This run uses the ASAP7 PDK with modified .lib files. The gates' delay, capacitance and power values were changed, so the results differ from those of the original ASAP7. The other PDK files (.lef, .gds, wire RC) are unchanged.

--- src/rtl/mips_bus_arb_pkg.sv ---
// Shared types for the CPU bus arbiter: FSM states, per-master request bundle, abort data.
package mips_bus_arb_pkg;

  typedef enum logic [1:0] {
    IDLE   = 2'd0,
    GRANT0 = 2'd1,
    GRANT1 = 2'd2
  } arb_state_t;

  typedef struct packed {
    logic [31:0] address;
    logic        read;
    logic        write;
    logic [31:0] writedata;
    logic [3:0]  byteenable;
  } bus_req_t;

  localparam logic [31:0] ABORT_DATA = 32'hDEADBEEF;

endpackage

--- src/rtl/mips_bus_arb_watchdog.sv ---
// Counts consecutive slave stall cycles of a granted transaction; timeout is combinational from the count.
// Zero latency on timeout once the count reaches WATCHDOG_CYCLES; clear has priority over stall.
module mips_bus_arb_watchdog #(
  parameter int unsigned WATCHDOG_CYCLES = 1024
) (
  input  logic clk,
  input  logic reset,
  input  logic clear,
  input  logic stall,
  output logic timeout
);

  logic [31:0] count;

  assign timeout = (count >= 32'(WATCHDOG_CYCLES));

  always_ff @(posedge clk or negedge reset) begin
    if (!reset) begin
      count <= '0;
    end else if (clear) begin
      count <= '0;
    end else if (stall) begin
      count <= count + 32'd1;
    end
  end

endmodule

--- src/rtl/mips_bus_arbiter.sv ---
// Round-robin two-master arbiter for the shared memory port; grant starts one cycle after the request is seen.
// Losing master is stalled through its waitrequest; a hung slave is aborted by the watchdog with sticky error.
module mips_bus_arbiter
  import mips_bus_arb_pkg::*;
#(
  parameter int unsigned WATCHDOG_CYCLES = 1024
) (
  input  logic        clk,
  input  logic        reset,
  input  logic [31:0] m0_address,
  input  logic        m0_read,
  input  logic        m0_write,
  input  logic [31:0] m0_writedata,
  input  logic [3:0]  m0_byteenable,
  output logic        m0_waitrequest,
  output logic [31:0] m0_readdata,
  input  logic [31:0] m1_address,
  input  logic        m1_read,
  input  logic        m1_write,
  input  logic [31:0] m1_writedata,
  input  logic [3:0]  m1_byteenable,
  output logic        m1_waitrequest,
  output logic [31:0] m1_readdata,
  output logic [31:0] s_address,
  output logic        s_read,
  output logic        s_write,
  output logic [31:0] s_writedata,
  output logic [3:0]  s_byteenable,
  input  logic        s_waitrequest,
  input  logic [31:0] s_readdata,
  output logic        busy,
  output logic        error
);

  arb_state_t state;
  logic       last;
  logic       req0, req1;
  logic       gnt0, gnt1;
  logic       req_g;
  logic       done;
  logic       timeout;
  bus_req_t   m0_req, m1_req, s_req;

  assign req0 = m0_read | m0_write;
  assign req1 = m1_read | m1_write;
  assign gnt0 = (state == GRANT0);
  assign gnt1 = (state == GRANT1);
  assign busy = (state != IDLE);

  assign m0_req = '{m0_address, m0_read, m0_write, m0_writedata, m0_byteenable};
  assign m1_req = '{m1_address, m1_read, m1_write, m1_writedata, m1_byteenable};

  // A dropped request, a slave accept or a watchdog abort all end the grant.
  assign req_g = (gnt0 & req0) | (gnt1 & req1);
  assign done  = busy & (~req_g | ~s_waitrequest | timeout);

  mips_bus_arb_watchdog #(
    .WATCHDOG_CYCLES(WATCHDOG_CYCLES)
  ) u_watchdog (
    .clk    (clk),
    .reset  (reset),
    .clear  (~busy | done),
    .stall  (busy & s_waitrequest),
    .timeout(timeout)
  );

  always_ff @(posedge clk or negedge reset) begin
    if (!reset) begin
      state <= IDLE;
      last  <= 1'b1;
      error <= 1'b0;
    end else begin
      case (state)
        IDLE: begin
          if (req0 && (!req1 || last)) begin
            state <= GRANT0;
          end else if (req1) begin
            state <= GRANT1;
          end
        end
        GRANT0, GRANT1: begin
          if (done) begin
            state <= IDLE;
            if (req_g) begin
              last <= (state == GRANT1);
            end
            if (timeout) begin
              error <= 1'b1;
            end
          end
        end
        default: state <= IDLE;
      endcase
    end
  end

  always_comb begin
    s_req = '0;
    if (gnt0) begin
      s_req = m0_req;
    end else if (gnt1) begin
      s_req = m1_req;
    end
  end

  assign s_address    = s_req.address;
  assign s_read       = s_req.read;
  assign s_write      = s_req.write;
  assign s_writedata  = s_req.writedata;
  assign s_byteenable = s_req.byteenable;

  // An abort releases the granted master even though the slave is still stalling.
  assign m0_waitrequest = gnt0 ? (req0 & s_waitrequest & ~timeout) : req0;
  assign m1_waitrequest = gnt1 ? (req1 & s_waitrequest & ~timeout) : req1;

  assign m0_readdata = (gnt0 && timeout) ? ABORT_DATA : s_readdata;
  assign m1_readdata = (gnt1 && timeout) ? ABORT_DATA : s_readdata;

endmodule

--- config.mk ---
export PLATFORM = asap7
export DESIGN_NAME = mips_bus_arbiter
export DESIGN_NICKNAME = d
export VERILOG_FILES = /design/src/rtl/mips_bus_arb_pkg.sv /design/src/rtl/mips_bus_arb_watchdog.sv /design/src/rtl/mips_bus_arbiter.sv
export SDC_FILE = /design/constraint.sdc
export NUM_CORES = 1
export LEC_CHECK = 0
export BUFFER_PORTS_ARGS = -buffer_cell BUFx2_ASAP7_75t_R
export CAP_MARGIN = 30
export CORE_ASPECT_RATIO = 0.75
export CORE_MARGIN = 2.5
export CORE_UTILIZATION = 25
export CORNER = TC
export DETAILED_ROUTE_END_ITERATION = 8
export SYNTH_ARGS = -nofsm -noshare
export SYNTH_HDL_FRONTEND = slang
export SYNTH_HIERARCHICAL = 1
export SYNTH_MINIMUM_KEEP_SIZE = 0
export SYNTH_SLANG_ARGS = --single-unit
export TC_NLDM_LIB_FILES = /design/modified/asap7sc7p5t_AO_RVT_TT_nldm_211120.lib /design/modified/asap7sc7p5t_INVBUF_RVT_TT_nldm_220122.lib /design/modified/asap7sc7p5t_OA_RVT_TT_nldm_211120.lib /design/modified/asap7sc7p5t_SIMPLE_RVT_TT_nldm_211120.lib /design/modified/asap7sc7p5t_SEQ_RVT_TT_nldm_220123.lib
--- constraint.sdc ---
# times in ps, capacitances in fF
create_clock -name clk -period 953 [get_ports clk]
set_input_delay 47.65 -clock clk [delete_from_list [all_inputs] [get_ports clk]]
set_output_delay 47.65 -clock clk [all_outputs]
set_load 2 [all_outputs]
--- asap7_excerpts/config.mk ---
# From asap7/config.mk (excerpt)
# The design's config.mk overrides what is set with ?=.
export DONT_USE_CELLS          = *x1p*_ASAP7* *xp*_ASAP7*
export DONT_USE_CELLS          += SDF* ICG*
export IO_PLACER_H             ?= M4
export IO_PLACER_V             ?= M5
export PLACE_DENSITY ?= 0.60
export MIN_ROUTING_LAYER       ?= M2
export MIN_CLK_ROUTING_LAYER   ?= M4
export MAX_ROUTING_LAYER       ?= M7
--- asap7_excerpts/tech.lef ---
# From asap7/lef/asap7_tech_1x_201209.lef (excerpt)
LAYER M1
  TYPE ROUTING ;
  DIRECTION VERTICAL ;
  PITCH 0.036 ;
  WIDTH 0.018 ;
END M1
LAYER M2
  TYPE ROUTING ;
  DIRECTION HORIZONTAL ;
  WIDTH 0.018 ;
  PITCH 0.045 0.036 ;
END M2
LAYER M3
  TYPE ROUTING ;
  DIRECTION VERTICAL ;
  PITCH 0.036 ;
  WIDTH 0.018 ;
END M3
LAYER M4
  TYPE ROUTING ;
  DIRECTION HORIZONTAL ;
  PITCH 0.048 ;
  WIDTH 0.024 ;
END M4
LAYER M5
  TYPE ROUTING ;
  DIRECTION VERTICAL ;
  PITCH 0.048 ;
  WIDTH 0.024 ;
END M5
LAYER M6
  TYPE ROUTING ;
  DIRECTION HORIZONTAL ;
  PITCH 0.064 ;
  WIDTH 0.032 ;
END M6
LAYER M7
  TYPE ROUTING ;
  DIRECTION VERTICAL ;
  PITCH 0.064 ;
  WIDTH 0.032 ;
  TYPE ROUTING ;
  DIRECTION VERTICAL ;
END M7
# From asap7/lef/asap7sc7p5t_28_R_1x_220121a.lef (excerpt)
SITE asap7sc7p5t
  CLASS CORE ;
  SIZE 0.054 BY 0.270 ;
END asap7sc7p5t
--- asap7_excerpts/setRC.tcl ---
# From asap7/setRC.tcl (excerpt)
# kohm/um and fF/um, for estimates until the routed wires are extracted.
set_layer_rc -layer M2 -resistance 4.62311E-02 -capacitance 1.84542E-01
set_layer_rc -layer M3 -resistance 3.63251E-02 -capacitance 1.53955E-01
set_layer_rc -layer M4 -resistance 2.03083E-02 -capacitance 1.89434E-01
set_layer_rc -layer M5 -resistance 1.93005E-02 -capacitance 1.71593E-01
set_layer_rc -layer M6 -resistance 1.18619E-02 -capacitance 1.76146E-01
set_layer_rc -layer M7 -resistance 1.25311E-02 -capacitance 1.47030E-01
set_wire_rc -signal -resistance 3.23151E-02 -capacitance 1.73323E-01
set_wire_rc -clock -resistance 5.13971E-02 -capacitance 1.44549E-01
--- asap7_excerpts/modified/cells.lib ---
/* modified .lib (not the original values) */
/* An excerpt, not the whole library; the values are the modified ones that the flow read. Cells:
   for some kinds of gate, the type with the most instances after synthesis (run 1). Some cells of
   the worst setup path after synthesis (run 1) are included. Delay tables are given for some arcs
   of that path, cut to the rows and columns near its slews and loads. Where several tables fit an
   arc's edges, the slowest sets its delay; tables that set no delay on this path are left out. The
   other tables are samples, cut to their first index points. All files have the units and
   conditions of the first. Everything else is left out. */
/* /design/modified/asap7sc7p5t_AO_RVT_TT_nldm_211120.lib (modified) */
library (asap7sc7p5t_AO_RVT_TT_nldm_211120) {
  delay_model : table_lookup;
  capacitive_load_unit (1,ff);
  leakage_power_unit : "1pW";
  time_unit : "1ps";
  voltage_unit : "1V";
  input_threshold_pct_fall : 50;
  input_threshold_pct_rise : 50;
  nom_voltage : 0.7;
  output_threshold_pct_fall : 50;
  output_threshold_pct_rise : 50;
  slew_lower_threshold_pct_fall : 10;
  slew_lower_threshold_pct_rise : 10;
  slew_upper_threshold_pct_fall : 90;
  slew_upper_threshold_pct_rise : 90;
  lu_table_template (delay_template_7x7_x1) {
    variable_1 : input_net_transition;
    variable_2 : total_output_net_capacitance;
  }
  power_lut_template (power_template_7x7_x1) {
    variable_1 : input_transition_time;
    variable_2 : total_output_net_capacitance;
  }
  cell (AO21x1_ASAP7_75t_R) {
    area : 0.08748;
    pin (Y) {
      direction : output;
      function : "(A1 * A2) + (B)";
      timing () {
        related_pin : "B";
        timing_sense : positive_unate;
        timing_type : combinational;
        when : "(!A1 * A2)";
        cell_rise (delay_template_7x7_x1) {
          index_1 ("40, 80");
          index_2 ("0.72, 1.44");
          values ( \
            "33.4918, 38.1528", \
            "41.8257, 46.6025" \
          );
        }
      }
    }
    pin (A1) {
      direction : input;
      capacitance : 0.572706;
    }
    pin (A2) {
      direction : input;
      capacitance : 0.587121;
    }
    pin (B) {
      direction : input;
      capacitance : 0.587859;
    }
  }
  cell (AO22x2_ASAP7_75t_R) {
    area : 0.1458;
    leakage_power () {
      value : 142.462;
    }
    pin (Y) {
      direction : output;
      function : "(A1 * A2) + (B1 * B2)";
      internal_power () {
        related_pin : "B2";
        when : "(!A1 * !A2 * B1)";
        rise_power (power_template_7x7_x1) {
          index_1 ("5, 10, 20");
          index_2 ("1.44, 2.88, 5.76");
          values ( \
            "0.148276, 0.155522, 0.162826", \
            "0.144818, 0.151573, 0.158948", \
            "0.136811, 0.143412, 0.150037" \
          );
        }
      }
    }
    pin (A1) {
      direction : input;
      capacitance : 0.5255;
    }
    pin (A2) {
      direction : input;
      capacitance : 0.575438;
    }
    pin (B1) {
      direction : input;
      capacitance : 0.562492;
    }
    pin (B2) {
      direction : input;
      capacitance : 0.602438;
    }
  }
}
/* /design/modified/asap7sc7p5t_INVBUF_RVT_TT_nldm_220122.lib (modified) */
library (asap7sc7p5t_INVBUF_RVT_TT_nldm_211120) {
  lu_table_template (delay_template_7x7_x1) {
    variable_1 : input_net_transition;
    variable_2 : total_output_net_capacitance;
  }
  cell (BUFx2_ASAP7_75t_R) {
    area : 0.0729;
    leakage_power () {
      value : 50.4776;
    }
    pin (Y) {
      direction : output;
      function : "A";
    }
    pin (A) {
      direction : input;
      capacitance : 0.448794;
    }
  }
  cell (BUFx6f_ASAP7_75t_R) {
    area : 0.1458;
    pin (Y) {
      direction : output;
      function : "A";
      timing () {
        related_pin : "A";
        timing_sense : positive_unate;
        timing_type : combinational;
        cell_fall (delay_template_7x7_x1) {
          index_1 ("10, 20, 40");
          index_2 ("5.76, 11.52, 23.04");
          values ( \
            "29.7049, 35.3184, 45.3334", \
            "34.9836, 40.5976, 50.5888", \
            "44.1074, 49.9165, 59.9896" \
          );
        }
      }
    }
    pin (A) {
      direction : input;
      capacitance : 1.01041;
    }
  }
  cell (INVx1_ASAP7_75t_R) {
    area : 0.04374;
    leakage_power () {
      value : 25.5794;
    }
    pin (Y) {
      direction : output;
      function : "!A";
      timing () {
        related_pin : "A";
        timing_sense : negative_unate;
        timing_type : combinational;
        cell_fall (delay_template_7x7_x1) {
          index_1 ("20, 40");
          index_2 ("1.44, 2.88, 5.76");
          values ( \
            "13.508, 18.5857, 27.974", \
            "18.0008, 24.829, 35.3995" \
          );
        }
      }
    }
    pin (A) {
      direction : input;
      capacitance : 0.607529;
    }
  }
}
/* /design/modified/asap7sc7p5t_OA_RVT_TT_nldm_211120.lib (modified) */
library (asap7sc7p5t_OA_RVT_TT_nldm_211120) {
  lu_table_template (delay_template_7x7_x1) {
    variable_1 : input_net_transition;
    variable_2 : total_output_net_capacitance;
  }
  cell (OAI21x1_ASAP7_75t_R) {
    area : 0.11664;
    leakage_power () {
      value : 86.8527;
    }
    pin (Y) {
      direction : output;
      function : "(!A1 * !A2) + (!B)";
      timing () {
        related_pin : "A1";
        timing_sense : negative_unate;
        timing_type : combinational;
        cell_rise (delay_template_7x7_x1) {
          index_1 ("10, 20, 40");
          index_2 ("0.72, 1.44, 2.88");
          values ( \
            "19.9056, 24.7414, 34.3031", \
            "25.1919, 30.2786, 39.8736", \
            "32.7484, 39.4624, 50.8906" \
          );
        }
      }
    }
    pin (A1) {
      direction : input;
      capacitance : 0.978912;
    }
    pin (A2) {
      direction : input;
      capacitance : 0.838197;
    }
    pin (B) {
      direction : input;
      capacitance : 1.10061;
    }
  }
}
/* /design/modified/asap7sc7p5t_SIMPLE_RVT_TT_nldm_211120.lib (modified) */
library (asap7sc7p5t_SIMPLE_RVT_TT_nldm_211120) {
  lu_table_template (delay_template_7x7_x1) {
    variable_1 : input_net_transition;
    variable_2 : total_output_net_capacitance;
  }
  power_lut_template (power_template_7x7_x1) {
    variable_1 : input_transition_time;
    variable_2 : total_output_net_capacitance;
  }
  cell (AND2x2_ASAP7_75t_R) {
    area : 0.08748;
    leakage_power () {
      value : 70.3994;
    }
    pin (Y) {
      direction : output;
      function : "(A * B)";
      internal_power () {
        related_pin : "B";
        rise_power (power_template_7x7_x1) {
          index_1 ("5, 10, 20");
          index_2 ("1.44, 2.88, 5.76");
          values ( \
            "0.166342, 0.173873, 0.181584", \
            "0.163129, 0.170577, 0.178465", \
            "0.157342, 0.161664, 0.168543" \
          );
        }
      }
    }
    pin (A) {
      direction : input;
      capacitance : 0.372161;
    }
    pin (B) {
      direction : input;
      capacitance : 0.405268;
    }
  }
  cell (AND3x1_ASAP7_75t_R) {
    area : 0.08748;
    pin (Y) {
      direction : output;
      function : "(A * B * C)";
      timing () {
        related_pin : "A";
        timing_sense : positive_unate;
        timing_type : combinational;
        cell_fall (delay_template_7x7_x1) {
          index_1 ("5, 10, 20, 40");
          index_2 ("0.72, 1.44");
          values ( \
            "23.0647, 27.494", \
            "26.1106, 30.541", \
            "31.6485, 36.1173", \
            "39.3068, 43.9791" \
          );
        }
      }
    }
    pin (A) {
      direction : input;
      capacitance : 0.454111;
    }
    pin (B) {
      direction : input;
      capacitance : 0.425822;
    }
    pin (C) {
      direction : input;
      capacitance : 0.425263;
    }
  }
  cell (NAND2x1_ASAP7_75t_R) {
    area : 0.08748;
    leakage_power () {
      value : 32.8448;
    }
    pin (Y) {
      direction : output;
      function : "(!A) + (!B)";
      timing () {
        related_pin : "A";
        timing_sense : negative_unate;
        timing_type : combinational;
        cell_rise (delay_template_7x7_x1) {
          index_1 ("10, 20, 40");
          index_2 ("1.44, 2.88, 5.76");
          values ( \
            "21.6702, 29.9102, 46.3124", \
            "26.8189, 35.161, 51.5624", \
            "36.208, 45.9676, 62.5219" \
          );
        }
      }
    }
    pin (A) {
      direction : input;
      capacitance : 0.861459;
    }
    pin (B) {
      direction : input;
      capacitance : 0.861588;
    }
  }
  cell (NOR2x1_ASAP7_75t_R) {
    area : 0.08748;
    leakage_power () {
      value : 60.7265;
    }
    pin (Y) {
      direction : output;
      function : "(!A * !B)";
      timing () {
        related_pin : "A";
        timing_sense : negative_unate;
        timing_type : combinational;
        cell_fall (delay_template_7x7_x1) {
          index_1 ("20, 40");
          index_2 ("1.44, 2.88, 5.76");
          values ( \
            "24.8045, 32.1588, 46.302", \
            "33.2047, 42.3782, 57.0547" \
          );
        }
      }
    }
    pin (A) {
      direction : input;
      capacitance : 0.781061;
    }
    pin (B) {
      direction : input;
      capacitance : 0.7934;
    }
  }
  cell (OR3x1_ASAP7_75t_R) {
    area : 0.08748;
    leakage_power () {
      value : 63.2234;
    }
    pin (Y) {
      direction : output;
      function : "(A) + (B) + (C)";
    }
    pin (A) {
      direction : input;
      capacitance : 0.520528;
    }
    pin (B) {
      direction : input;
      capacitance : 0.486695;
    }
    pin (C) {
      direction : input;
      capacitance : 0.486946;
    }
  }
  cell (OR4x2_ASAP7_75t_R) {
    area : 0.11664;
    pin (Y) {
      direction : output;
      function : "(A) + (B) + (C) + (D)";
      timing () {
        related_pin : "D";
        timing_sense : positive_unate;
        timing_type : combinational;
        cell_fall (delay_template_7x7_x1) {
          index_1 ("10, 20");
          index_2 ("2.88, 5.76, 11.52");
          values ( \
            "84.4825, 96.7085, 116.483", \
            "87.5297, 99.779, 119.555" \
          );
        }
      }
    }
    pin (A) {
      direction : input;
      capacitance : 0.522942;
    }
    pin (B) {
      direction : input;
      capacitance : 0.485388;
    }
    pin (C) {
      direction : input;
      capacitance : 0.482525;
    }
    pin (D) {
      direction : input;
      capacitance : 0.497849;
    }
  }
  cell (TIEHIx1_ASAP7_75t_R) {
    area : 0.04374;
    leakage_power () {
      value : 0.306892;
    }
    pin (H) {
      direction : output;
      function : "1";
    }
  }
  cell (XOR2x2_ASAP7_75t_R) {
    area : 0.16038;
    leakage_power () {
      value : 105.29;
    }
    pin (Y) {
      direction : output;
      function : "(A * !B) + (!A * B)";
      timing () {
        related_pin : "A";
        timing_sense : positive_unate;
        timing_type : combinational;
        when : "!B";
        cell_rise (delay_template_7x7_x1) {
          index_1 ("5, 10");
          index_2 ("1.44, 2.88");
          values ( \
            "30.0125, 35.1025", \
            "31.5842, 36.6707" \
          );
        }
      }
    }
    pin (A) {
      direction : input;
      capacitance : 0.709044;
    }
    pin (B) {
      direction : input;
      capacitance : 0.748464;
    }
  }
}
/* /design/modified/asap7sc7p5t_SEQ_RVT_TT_nldm_220123.lib (modified) */
library (asap7sc7p5t_SEQ_RVT_TT_nldm_220123) {
  lu_table_template (delay_template_7x7) {
    variable_1 : input_net_transition;
    variable_2 : total_output_net_capacitance;
  }
  power_lut_template (passive_power_template_7x1) {
    variable_1 : input_transition_time;
  }
  cell (DFFASRHQNx1_ASAP7_75t_R) {
    area : 0.37908;
    leakage_power () {
      value : 164.476;
    }
    pin (QN) {
      direction : output;
      function : "IQN";
      timing () {
        related_pin : "CLK";
        timing_sense : non_unate;
        timing_type : rising_edge;
        cell_fall (delay_template_7x7) {
          index_1 ("5, 10");
          index_2 ("0.72, 1.44, 2.88");
          values ( \
            "71.6733, 79.6422, 92.0861", \
            "74.0181, 82.0053, 94.4552" \
          );
        }
      }
    }
    pin (CLK) {
      direction : input;
      capacitance : 0.467528;
      internal_power () {
        when : "(!D * !RESETN * !SETN * !QN)";
        rise_power (passive_power_template_7x1) {
          index_1 ("5, 10");
          values ( \
            "0.301726, 0.298442" \
          );
        }
      }
    }
    pin (D) {
      direction : input;
      capacitance : 0.567296;
    }
    pin (RESETN) {
      direction : input;
      capacitance : 0.747188;
    }
    pin (SETN) {
      direction : input;
      capacitance : 1.09024;
    }
    ff (IQN,IQNN) {
      clear : "!SETN";
      clocked_on : "CLK";
      next_state : "!D";
      preset : "!RESETN";
    }
  }
}
(results with the modified .lib)
### Word level (Yosys, flattened, before mapping)

Cells that the tools add are included.

* flip-flop bits (word level): 36
* latch bits: 0
* memory bits (writable): 0
* ROM bits: 0
* input bits: 175
* output and inout bits: 138
* memories kept: 0

* add/sub/neg operators: 1
* $mul: 0
* div/mod/pow operators: 0
* $lt $le $gt $ge: 1
* equal/unequal tests: 4
* shift operators: 0
* muxes and demuxes: 12
* bitwise gates (word level): 18
* reductions and logical operators: 12

Operators with widths (number)
* two-way mux 70 bit: 2
* two-way mux 32 bit: 4
* adder 32 x 1 -> 32 bit (second input constant): 1
* >= comparator 32 x 11 -> 1 bit (second input constant): 1
* bitwise AND 1 bit: 8
* two-way mux 2 bit: 3
* bitwise OR 1 bit: 6
* AND reduction 3 bit: 2
* NOT 1 bit: 4
* one-hot mux 2 bit (2 select lines): 1
* nonzero test 2 bit: 2
* logical AND 1 bit: 3
* inequality test 3 bit (second input constant): 1
* == test 2 x 1 -> 1 bit (second input constant): 1
* == test 2 bit (second input constant): 1
* logical NOT 2 bit: 1
* two-way mux 1 bit: 2
* inequality test 2 bit (second input constant): 1
* AND reduction 2 bit: 1
* OR reduction 2 bit: 1
* logical NOT 1 bit: 1
* logical OR 1 bit: 1

### Longest topological paths before layout

Gate-level depths: netlist (run 1).

* depth after elaboration: 9
* mapped depth: 16
* depth with buffers taken out: 13

### Hierarchy

Netlist (run 1), hierarchy kept.

Modules (own cells, without submodules)
* mips_bus_arb_watchdog: instances 1, cells an instance 161, area an instance 24.946 µm², seq. area each 12.131 µm²
* mips_bus_arbiter: instances 1, cells an instance 202, area an instance 22.891 µm², seq. area each 1.516 µm²

### Worst setup path after synthesis (run 1)

No wires, ideal clock.

* path kind: register -> register
* start: register u_watchdog.count[25]
* end: register u_watchdog.count[20]
* arrival: 742.7 ps
* required time: 927.3 ps
* setup slack: 184.6 ps
* cell stages (with the launch flop): 17
* path buffers: 3
* period minus slack after synthesis: 768.4 ps
* cells stage by stage: DFFASRHQNx1 AND4x1 AND5x1 AND3x1 AND4x1 INVx1 INVx1 NAND2x1 AO21x1 BUFx3 NOR2x1 OR5x1 BUFx6f OR4x2 OAI21x1 OA211x2 BUFx6f

* longest elaborated chain between the ends: 5

RTL lines
* start, declared: line mips_bus_arb_watchdog.sv:13 `logic [31:0] count;`
* start signal, assigned: line mips_bus_arb_watchdog.sv:23 `count <= count + 32'd1;`
* >= comparator 32 x 11 -> 1 bit (*): line mips_bus_arb_watchdog.sv:15 `assign timeout = (count >= 32'(WATCHDOG_CYCLES));`
* via timeout: line mips_bus_arbiter.sv:41 `logic timeout;`
* bitwise OR 1 bit (*): line mips_bus_arbiter.sv:55 `assign done = busy & (~req_g | ~s_waitrequest | timeout);`
* bitwise AND 1 bit (*): line mips_bus_arbiter.sv:55
* bitwise OR 1 bit (*): line mips_bus_arbiter.sv:62 `.clear (~busy | done),`
* two-way mux 32 bit / nonzero test 2 bit (equally long branches)

Mark *: on every way through the listed nets, which the timed path passes. The rest lies on a longest branch.
A chain may end at the register's enable or synchronous reset.

### Worst setup path in the final report (run 1)

Ends and elaborated chain as after synthesis.

### Cells and area after synthesis (run 1), for the excerpt's cell types

Cells by type
* AO22x2: number 50, area of all instances 7.290 µm²
* AO21x1: number 49, area of all instances 4.287 µm²
* DFFASRHQNx1: number 36, area of all instances 13.647 µm²
* BUFx2: number 23, area of all instances 1.677 µm²
* AND2x2: number 22, area of all instances 1.925 µm²
* OR3x1: number 21, area of all instances 1.837 µm²
* AND3x1: number 17, area of all instances 1.487 µm²
* OAI21x1: number 16, area of all instances 1.866 µm²
* NAND2x1: number 11, area of all instances 0.962 µm²
* INVx1: number 10, area of all instances 0.437 µm²
* BUFx6f: number 5, area of all instances 0.729 µm²
* NOR2x1: number 5, area of all instances 0.437 µm²
* XOR2x2: number 3, area of all instances 0.481 µm²
* OR4x2: number 2, area of all instances 0.233 µm²
* TIEHIx1: number 2, area of all instances 0.087 µm²
* other types (18): number 91, area of all instances 10.454 µm²
* all cells: number 363, area of all instances 47.837 µm²

### Worst setup path after synthesis (run 1), arc by arc

No wires, ideal clock.

* path kind: register -> register
* launch clock arrival: 0.0 ps

Arcs
* DFFASRHQNx1: pins CLK->QN, edges rise->fall, input transition 0.0 ps, fanout 4, load capacitance 2.53 fF, arc delay 86.7 ps
* AND4x1: pins D->Y, edges fall->fall, input transition 48.8 ps, fanout 1, load capacitance 0.38 fF, arc delay 46.4 ps
* AND5x1: pins E->Y, edges fall->fall, input transition 12.6 ps, fanout 1, load capacitance 0.45 fF, arc delay 41.6 ps
* AND3x1: pins A->Y, edges fall->fall, input transition 12.7 ps, fanout 1, load capacitance 0.43 fF, arc delay 25.8 ps
* AND4x1: pins D->Y, edges fall->fall, input transition 10.9 ps, fanout 1, load capacitance 0.61 fF, arc delay 29.5 ps
* INVx1: pins A->Y, edges fall->rise, input transition 15.2 ps, fanout 5, load capacitance 2.38 fF, arc delay 17.5 ps
* INVx1: pins A->Y, edges rise->fall, input transition 24.5 ps, fanout 5, load capacitance 2.58 fF, arc delay 18.9 ps
* NAND2x1: pins A->Y, edges fall->rise, input transition 22.5 ps, fanout 3, load capacitance 2.57 fF, arc delay 34.7 ps
* AO21x1: pins B->Y, edges rise->rise, input transition 44.5 ps, fanout 1, load capacitance 0.53 fF, arc delay 33.2 ps
* BUFx3: pins A->Y, edges rise->rise, input transition 14.5 ps, fanout 7, load capacitance 5.79 fF, arc delay 37.6 ps
* NOR2x1: pins A->Y, edges rise->fall, input transition 31.5 ps, fanout 7, load capacitance 3.61 fF, arc delay 41.7 ps
* OR5x1: pins D->Y, edges fall->fall, input transition 50.0 ps, fanout 1, load capacitance 1.01 fF, arc delay 90.1 ps
* BUFx6f: pins A->Y, edges fall->fall, input transition 31.2 ps, fanout 10, load capacitance 6.41 fF, arc delay 40.8 ps
* OR4x2: pins D->Y, edges fall->fall, input transition 18.8 ps, fanout 4, load capacitance 3.13 fF, arc delay 88.2 ps
* OAI21x1: pins A1->Y, edges fall->rise, input transition 39.6 ps, fanout 1, load capacitance 0.35 fF, arc delay 29.1 ps
* OA211x2: pins B->Y, edges rise->rise, input transition 32.2 ps, fanout 1, load capacitance 1.01 fF, arc delay 54.1 ps
* BUFx6f: pins A->Y, edges rise->rise, input transition 21.4 ps, fanout 1, load capacitance 0.57 fF, arc delay 27.0 ps

* arrival: 742.7 ps
* required time: 927.3 ps
* setup slack: 184.6 ps

(results with the modified .lib)
==> impl_metrics.yaml, run 1 <==
timing:
  tightest_slew_ps: 290.7
  fmax_ghz: 1.178
  final-setup-viol-count: 0
  finalWorstSetupSlack_ps: 104.0
  final_max_slew_viol_count: 0
  clock_skew_ps: 4.309
  tns_ps: 0
  final.period_utilization_pct: 89.09
  relSlewSlack_pct: 9.166
  period_needed_ps: 849.1
  finalHoldViolCount: 0
  rsz0062_at_grt: "false"
synth:
  yosysSeqAreaShare_pct: 28.53
  yosysWarnings: 33
  synthAdderAreaFrac_pct: 0
  synth_cells: 363
  synth.distinct_cells: 33
  synth_area_leader_cell: "DFFASRHQNx1"
  synth-seq-cells: 36
  synthTopCellsByArea: "DFFASRHQNx1, AO22x2, AO21x1"
  syn_area_um2: 47.84
  synthFlopType: "DFFASRHQNx1"
  synth_top_area_share_pct: 28.53
  synth_simple_gate_area_share_pct: 22.28
  synth-xor-area-share_pct: 1.341
  synth_comb_area_leader: "compound AO/OA/AOI/OAI gates"
  synth_compound_area_share_pct: 38.86
  ys_async_sr_fraction_pct: 100.0
  synth.avg_cell_area_um2: 0.1318
worst_setup_path:
  crit_path_start_kind: "register"
  worstPathArrival_ps: 908
  reg2reg_depth: 13
  ff2ff_setup_slack_ps: 104
  rr_startpoint: "u_watchdog/count[25]"
  worstReg2RegEnd: "u_watchdog/count[20]"
  cp_data_required_time_ps: 1012
  crit_type: "reg2reg"
  path_max_fanout: 10
  setup.worst_path.end_class: "register"
cells_and_area:
  fillers: 888
  layout_commonest_cell: "BUFx2"
  layout.cells.non_filler: 762
  area_growth_pct: 49.80
  diodes: 0
  final_nets: 853
  mostFrequentLayoutCells: "BUFx2, AO22x2, AO21x1, DFFASRHQNx1, TIEHIx1"
  drive_gt1_share_pct: 62.72
  postLayoutCoreUtil_pct: 38.75
cts:
  cts_buffers: 5
  clk_pin_slew_worst_paths_ps: 29
  h-tree-depth: 2
  root_buffer: "BUFx4"
  cts_tree: "done"
  clkLatencyLatePin_ps: 83
  clock_sinks: 36
  clk_path_buf_depth: 2
  ctsResizeCount: 0
  cts_hold_buffers: 0
  postCtsSetupBuffers: 0
routing:
  wirelength_mm: 2.642
  route.detailed.drc: 0
  wire_per_inst_um: 3.467
  num_vias: 5496
  drtAntennaViolNets: 0
  vias_per_cell: 7.213
  drt-initial-drc-count: 141
  drt_pass1_iterations: 3
global_routing:
  grt_pass1_vias: 4854
  grt_usage_pct: 8.318
  grt_pass1_wl_mm: 3.512
  grt_max_degree: 96
  overflow: 0
pwr:
  p_leak_uw: 0.02835
  p_per_area_mw_per_mm2: 3780
  peakVddDrop_uv: 2444
floorplanning:
  die_area_um2: 356.1
  rows: 43
  initial_core_util_pct: 25.87
  ios: 313
  core_area_um2: 184.9
  die_h_um: 16.98
  die_w_um: 20.97
run_status:
  outcome: "complete, no violations"
worst_hold_path:
  min_path_type: "in2async"
placement:
  port_buffers: 312
  hpwlAfterDp_mm: 2.329
  dp.cells: 757
  dp_slack_ps: 108.0
  routabilityCongestion: 0.6478
run:
  drv_cap: 0
## cell usage after synthesis (all sizes together), types with 2 or more instances
cell,instances
NOR2,5
OAI21,16
OA211,9
OR2,10
NAND2,11
AO22,70
AO21,49
DFFASRHQN,36
OA21,2
XOR2,3
NOR3,2
OR4,11
OR5,5
OR3,21
AND4,5
AND3,17
INV,13
BUF,40
AOI211,2
TIEHI,2
AOI21,6
AND2,24
## kinds of logic (layout without fill, tap and decap cells)
group | count (synthesis) | count (layout)
XOR/XNOR | 4 | 4
AND/OR/NAND/NOR | 113 | 113
other | 2 | 36
flip-flops | 36 | 36
AO/OA/AOI/OAI | 155 | 155
buffers and inverters | 53 | 332
## worst max-delay path, cell delays in order, from the launching register on
cell and delay [ps]:
DFFASRHQNx1 103, AND4x1 49, AND5x1 45, AND3x1 30, AND4x1 32, INVx1 14, INVx1 18, NAND2x1 38
AO21x1 76, NOR2x1 76, OR5x1 146, OR4x2 111, OAI21x1 31, OA211x2 53
## cell type report
class,count,area [um2],area share (%)
Multi-Input combinational cell,272,29.89,41.71
Inverter,13,0.6124,0.8545
Tie cell,36,1.575,2.197
Sequential cell,36,13.65,19.04
Clock buffer,5,0.5103,0.7121
Timing Repair Buffer,314,22.92,31.98
Tap cell,86,2.508,3.499
## worst max path at each step
stage                               startpoint  cells after the start              endpoint
after floorplan           u_watchdog/count[25]                     16  u_watchdog/count[20]
after global placement    u_watchdog/count[25]                     13  u_watchdog/count[20]
after detailed placement  u_watchdog/count[25]                     13  u_watchdog/count[20]
after CTS                 u_watchdog/count[25]                     13  u_watchdog/count[20]
after global routing      u_watchdog/count[23]                     13  u_watchdog/count[11]
final                     u_watchdog/count[25]                     13  u_watchdog/count[20]
## routing by layer
| layer | GRT usage, % | wire, um | vias up |
|---|---|---|---|
| M5 | 7.957 | 498 | 0 |
| M1 | - | - | 1952 |
| M6 | 0 | 0 | 0 |
| M7 | 0 | 0 | - |
| M4 | 6.177 | 460 | 275 |
| M3 | 13.51 | 961 | 541 |
| M2 | 14.30 | 721 | 2728 |
## sequential cells by signal, indices dropped and copies added (netlist names)
register,count
u_watchdog/count,32
state,2
error,1
last,1
## through the flow
step                      total power, uW  hold WS (ps)  cell area, um2
after floorplan                     176.9         11.12           49.32
after global placement              251.2         79.23           71.15
after detailed placement            251.7         78.65           71.15
after CTS                           275.0         5.608           71.66
after global routing                284.8         2.070           71.66
final                               270.9         1.845           71.66
## report_power, final
group / internal, uW / leakage (uW) / total (uW) / switching (uW)
clock: 10.4 / 0.000221 / 23.4 / 12.9
sequential: 32.1 / 0.00293 / 35.7 / 3.59
combinational: 99.9 / 0.0252 / 212 / 112
No activity file was read; power rests on OpenSTA's default activity.
==> run 2: changes to the inputs <==
--- a/config.mk
+++ b/config.mk
@@ -12,9 +12,9 @@
 export CORE_UTILIZATION = 25
 export CORNER = TC
 export DETAILED_ROUTE_END_ITERATION = 8
+export PLACE_DENSITY = 0.66
+export REMOVE_ABC_BUFFERS = 1
 export SYNTH_ARGS = -nofsm -noshare
 export SYNTH_HDL_FRONTEND = slang
-export SYNTH_HIERARCHICAL = 1
-export SYNTH_MINIMUM_KEEP_SIZE = 0
 export SYNTH_SLANG_ARGS = --single-unit
 export TC_NLDM_LIB_FILES = /design/modified/asap7sc7p5t_AO_RVT_TT_nldm_211120.lib /design/modified/asap7sc7p5t_INVBUF_RVT_TT_nldm_220122.lib /design/modified/asap7sc7p5t_OA_RVT_TT_nldm_211120.lib /design/modified/asap7sc7p5t_SIMPLE_RVT_TT_nldm_211120.lib /design/modified/asap7sc7p5t_SEQ_RVT_TT_nldm_220123.lib
(results with the modified .lib)
==> run 2 against run 1 <==
  * First-iteration DRC count is 49% lower
  * Area after synthesis down 42%
  * Register-to-register slack improved by 440 ps
  * Largest cell class is now non-clock buffers
  * Total power fell by 30%
  * Critical path type is now reg2out
  * Combinational power decreased by 26%
==> impl_metrics.yaml, run 2 <==
cells_and_area:
  drive_gt1_share_pct: 73.90
  postLayoutCoreUtil_pct: 49.69
  fillers: 563
  diodes: 0
  final_nets: 720
  top_regs: "u_watchdog.count x11, state x2"
  layout_commonest_cell: "BUFx2"
  largest_reg_flops: 11
  area_growth_pct: 87.87
  mostFrequentLayoutCells: "BUFx2, AO22x1, OR2x2, AND2x2"
  largest_register: "u_watchdog.count"
placement:
  routabilityCongestion: 0.5922
  hpwlAfterDp_mm: 1.753
  dp_slack_ps: 495.9
  port_buffers: 312
synth:
  yosysSeqAreaShare_pct: 20.57
  synthFlopType: "DFFASRHQNx1"
  synthAdderAreaFrac_pct: 0
  synth_cells: 232
  ys_async_sr_fraction_pct: 100.0
  synth_most_common_cell: "AO22x1"
  synth-seq-cells: 15
  synth.avg_cell_area_um2: 0.1192
  synth-xor-area-share_pct: 1.213
  synth_comb_area_leader: "compound AO/OA/AOI/OAI gates"
  yosysWarnings: 1
  synth_area_leader_cell: "AO22x1"
  synthTopCellsByArea: "AO22x1, DFFASRHQNx1, OR2x2"
  synth_compound_area_share_pct: 37.29
  syn_area_um2: 27.64
  synth.distinct_cells: 22
  synth_top_area_share_pct: 33.23
  netlist_top_cells_count: "AO22x1, OR2x2, BUFx2"
  synth_simple_gate_area_share_pct: 33.70
pwr:
  pwr-share-clk_pct: 6.8
  p_int_uw: 103.2
  seq_power_share_pct: 10.8
  p_leak_uw: 0.01968
  power.switching_uw: 87.71
  peakVddDrop_uv: 1014
  swShare_pct: 45.95
  combPwrFrac_pct: 82.4
  p_per_area_mw_per_mm2: 3676
timing:
  finalHoldViolCount: 0
  final.period_utilization_pct: 58.20
  relSlewSlack_pct: 34.50
  final_max_slew_viol_count: 0
  period_needed_ps: 554.6
  rsz0062_at_grt: "false"
  holdWs_ps: 1.950
  tightest_slew_ps: 209.6
  tns_ps: 0
  fmax_ghz: 1.803
  finalWorstSetupSlack_ps: 398.4
  clock_skew_ps: 3.376
  final-setup-viol-count: 0
routing:
  num_vias: 3889
  wirelength_mm: 1.935
  wire_per_inst_um: 3.183
  route.detailed.drc: 0
  drtAntennaViolNets: 0
  vias_per_cell: 6.396
  drt-initial-drc-count: 72
  drt_pass1_iterations: 4
worst_setup_path:
  cp_slowest_cell: "DFFASRHQNx1"
  rr_startpoint: "u_watchdog.count[2]"
  cp_cell_sequence: "INVx1, AND2x2, BUFx3, AO22x1, BUFx2"
  cp_data_required_time_ps: 905
  setup.worst_path.end: "s_address[11]"
  worstSetupStartpoint: "state[0]"
  slowest_delay_ps: 112
  crit_type: "reg2out"
  ff2ff_setup_slack_ps: 547
  crit_path_start_kind: "register"
  worstReg2RegEnd: "u_watchdog.count[9]"
  setup.worst_path.end_class: "output port"
  worstPathArrival_ps: 507
  path_max_fanout: 70
  reg2reg_depth: 4
cts:
  postCtsSetupBuffers: 0
  clk_pin_slew_worst_paths_ps: 29
  clock_sinks: 15
  clkLatencyLatePin_ps: 77
  clk_path_buf_depth: 2
  cts_tree: "done"
  root_buffer: "BUFx4"
  h-tree-depth: 1
  cts_buffers: 3
floorplanning:
  die_w_um: 17.14
  die_area_um2: 241.8
  initial_core_util_pct: 26.45
  die_h_um: 14.11
  ios: 313
  rows: 32
  core_area_um2: 104.5
global_routing:
  grt_pass1_vias: 3741
  grt_usage_pct: 8.863
  grt_max_degree: 71
  overflow: 0
  grt_pass1_wl_mm: 2.576
run_status:
  outcome: "complete, no violations"
run:
  drv_cap: 0
worst_hold_path:
  min_path_type: "in2async"
-- run 2: cell count changes after synthesis, sizes merged, moves of 7 or more --
cell / previous run / this run
AND3: 17 / 10
AO21: 49 / 1
BUF: 40 / 23
DFFASRHQN: 36 / 15
INV: 13 / 6
OA211: 9 / 1
OAI21: 16 / 2
OR2: 10 / 52
OR3: 21 / 5
OR4: 11 / 1
-- run 2: final cells by class --
type	instances	area, um2	share of cell area (%)
Timing Repair Buffer	317	23.14	44.55
Multi-Input combinational cell	187	19.96	38.43
Sequential cell	15	5.686	10.95
Tap cell	64	1.866	3.593
Tie cell	15	0.6561	1.263
Clock buffer	3	0.3062	0.5896
Inverter	6	0.2624	0.5053
Clock inverter	1	0.05832	0.1123
-- run 2: kinds of logic (layout without fill, tap and decap cells) --
| group | Yosys count | in the layout |
|---|---|---|
| and+or+nand+nor | 105 | 105 |
| buffers and inverters | 29 | 327 |
| other | 1 | 15 |
| AOI/OAI and AO/OA | 80 | 80 |
| xor gates and xnor gates | 2 | 2 |
| DFF | 15 | 15 |
-- run 2: how the worst min path moves through the flow --
stage	startpoint	end	slack (ps)	depth (start not counted)
floorplan	reset	last	11	0
global placement	reset	u_watchdog.count[6]	62	1
detailed placement	reset	u_watchdog.count[1]	63	1
CTS	reset	last	2	3
global route	reset	last	4	3
finish	reset	last	2	3
-- run 2: critical path: cells and delay by family, from the launching register on --
family | cells | cell delay [ps]
AOI/OAI and AO/OA | 1 | 78
and+or+nand+nor | 1 | 45
DFF | 1 | 112
buffers and inverters | 3 | 181
-- run 2: per-layer routing --
metal	global-route usage [%]	vias up	wire (um)
M4	8.534	229	364
M6	0	0	0
M5	9.313	0	410
M3	14.54	455	690
M7	0	-	0
M2	12.64	1756	469
M1	-	1449	-
-- run 2: power groups by stage --
stage | clock, uW | combinational [uW] | sequential, uW
after floorplan | 0 | 82.3 | 20.7
after global placement | 0 | 158 | 21.0
after detailed placement | 0 | 159 | 21.1
after CTS | 13.1 | 160 | 20.6
after global routing | 13.6 | 167 | 20.9
final | 12.9 | 157 | 20.6
-- run 2: timing repair --
item / 4_1_cts / 5_1_grt
hold buffers: 3 / 0
hold endpoints to repair: 15 / 0
resized for setup: 0 / 0
-- run 2: through the flow --
stage	power, uW	area (um2)	std cells
3_5_place_dp	180.2	51.35	601
2_1_floorplan	103.0	26.56	223
3_3_place_gp	179.3	51.35	601
6_report	190.9	51.93	608
4_1_cts	193.4	51.93	608
5_1_grt	201.1	51.93	608
==> run 3: changes to the inputs <==
==> constraint.sdc (replaced) <==
# times in ps, capacitances in fF
create_clock -name clk -period 550 [get_ports clk]
set_input_delay 27.5 -clock clk [delete_from_list [all_inputs] [get_ports clk]]
set_output_delay 27.5 -clock clk [all_outputs]
set_load 2 [all_outputs]
(results with the modified .lib)
==> run 3 against run 2 <==
  * Clock skew increased by 0.50 ps
  * Core utilization increased by 0.13 points
  * Sequential power increased by 72%
  * Critical path type unchanged
  * Largest cell class unchanged
==> impl_metrics.yaml, run 3 (synthesis gave the netlist of run 2 again) <==
worst_setup_path:
  cp_num_cells: 5
  crit_family: "simple AND/OR/NAND/NOR gates"
  slowest_delay_ps: 109
  worstPathArrival_ps: 493
  ff2ff_setup_slack_ps: 144
  reg2reg_depth: 4
  crit_type: "reg2out"
  path_buf_inv: 2
  crit_path_start_kind: "register"
  path_max_fanout: 25
  cp_cell_sequence: "INVx1, NAND2x1, NOR2x1, OR2x2, BUFx2"
  setup.worst_path.end_class: "output port"
  cp_data_required_time_ps: 523
  cp_slowest_cell: "DFFASRHQNx1"
cts:
  clkLatencyLatePin_ps: 77
  cts_buffers: 3
  clk_path_buf_depth: 2
  root_buffer: "BUFx4"
  ctsResizeCount: 0
  cts_tree: "done"
  clk_pin_slew_worst_paths_ps: 29
  h-tree-depth: 1
  cts_hold_buffers: 2
  postCtsSetupBuffers: 0
  clock_sinks: 15
floorplanning:
  ios: 313
  initial_core_util_pct: 26.45
  rows: 32
  die_h_um: 14.11
  die_w_um: 17.14
  core_area_um2: 104.5
  die_area_um2: 241.8
routing:
  dr_wl_m3_um: 651
  drt_pass1_iterations: 3
  vias_per_cell: 6.319
  wirelength_mm: 1.902
  route.detailed.drc: 0
  num_vias: 3842
  dr_wl_m4_um: 379
  drt-initial-drc-count: 101
  wire_per_inst_um: 3.128
  drtAntennaViolNets: 0
  wl_m2_um: 443
global_routing:
  grt_usage_pct: 8.796
  grt_pass1_vias: 3584
  grt_max_degree: 71
  grt_pass1_wl_mm: 2.563
  overflow: 0
cells_and_area:
  area_growth_pct: 88.34
  top_regs: "u_watchdog.count x11, state x2"
  layout_commonest_cell: "BUFx2"
  mostFrequentLayoutCells: "BUFx2, AO22x1, OR2x2, AND2x2"
  final_nets: 720
  diodes: 0
  drive_gt1_share_pct: 73.90
  largest_register: "u_watchdog.count"
  largest_reg_flops: 11
timing:
  relSlewSlack_pct: 35.50
  rsz0062_at_grt: "false"
  tns_ps: 0
  clock_skew_ps: 3.878
  tightest_slew_ps: 206.4
  final.period_utilization_pct: 94.71
  fmax_ghz: 1.920
  finalHoldViolCount: 0
  final_max_slew_viol_count: 0
  period_needed_ps: 520.9
  holdWs_ps: 1.817
  final-setup-viol-count: 0
pwr:
  p_per_area_mw_per_mm2: 6372
  peakVddDrop_uv: 1724
  p_leak_uw: 0.01981
placement:
  port_buffers: 312
  hpwlAfterDp_mm: 1.737
  routabilityCongestion: 0.5941
worst_hold_path:
  min_path_type: "in2async"
run:
  drv_cap: 0
run_status:
  outcome: "complete, no violations"
[run 3: path summary, 6_finish.rpt]
kind / start / endpoint
max in group asynchronous: reset / last
max reg2reg: u_watchdog.count[0] / u_watchdog.count[9]
max: state[0] / m0_readdata[28]
min in group clk: s_waitrequest / last
min: reset / u_watchdog.count[2]
min reg2reg: last / last
[run 3: area by class of cell]
cell class / instances / area [um2]
clock buffer: 3 / 0.3062
clock inverter: 1 / 0.05832
fill: 579 / 52.44
inverter: 6 / 0.2624
multi-input combinational: 187 / 19.96
sequential: 15 / 5.686
tap: 64 / 1.866
tie: 15 / 0.6561
timing repair buffer: 317 / 23.27
[run 3: worst reg2reg max path, stage by stage, from the launching register on]
cell	delay, ps
DFFASRHQNx1	105
OR5x1	110
OR5x1	108
XNOR2x1	27
AND2x4	38
[run 3: per-layer routing]
metal	vias to the layer above	track usage [%]	part of all wire [%]
M4	245	9.316	20
M2	1713	12.29	23
M3	433	13.54	34
M5	4	9.854	22
M6	0	0	0
M7	-	0	0
M1	1447	-	-
[run 3: power breakdown]
group / leakage, uW / switching, uW / internal, uW
registers: 0.00125 / 5.89 / 29.6
logic: 0.0184 / 135 / 139
clock network: 0.000158 / 10.5 / 11.3
total: 0.0198 / 152 / 180
[run 3: through the flow]
stage / setup slack (ps) / utilization, % / instances / cell area, um2 / total power, uW
4_1_cts: 24.56 / 49.82 / 608 / 52.07 / 337.0
5_1_grt: 1.408 / 49.82 / 608 / 52.07 / 350.4
6_report: 29.07 / 49.82 / 608 / 52.07 / 331.7
2_1_floorplan: 154.2 / - / 223 / 26.56 / 178.5
3_5_place_dp: 115.0 / 49.33 / 602 / 51.55 / 314.5
3_3_place_gp: 127.8 / 49.33 / 602 / 51.55 / 314.5
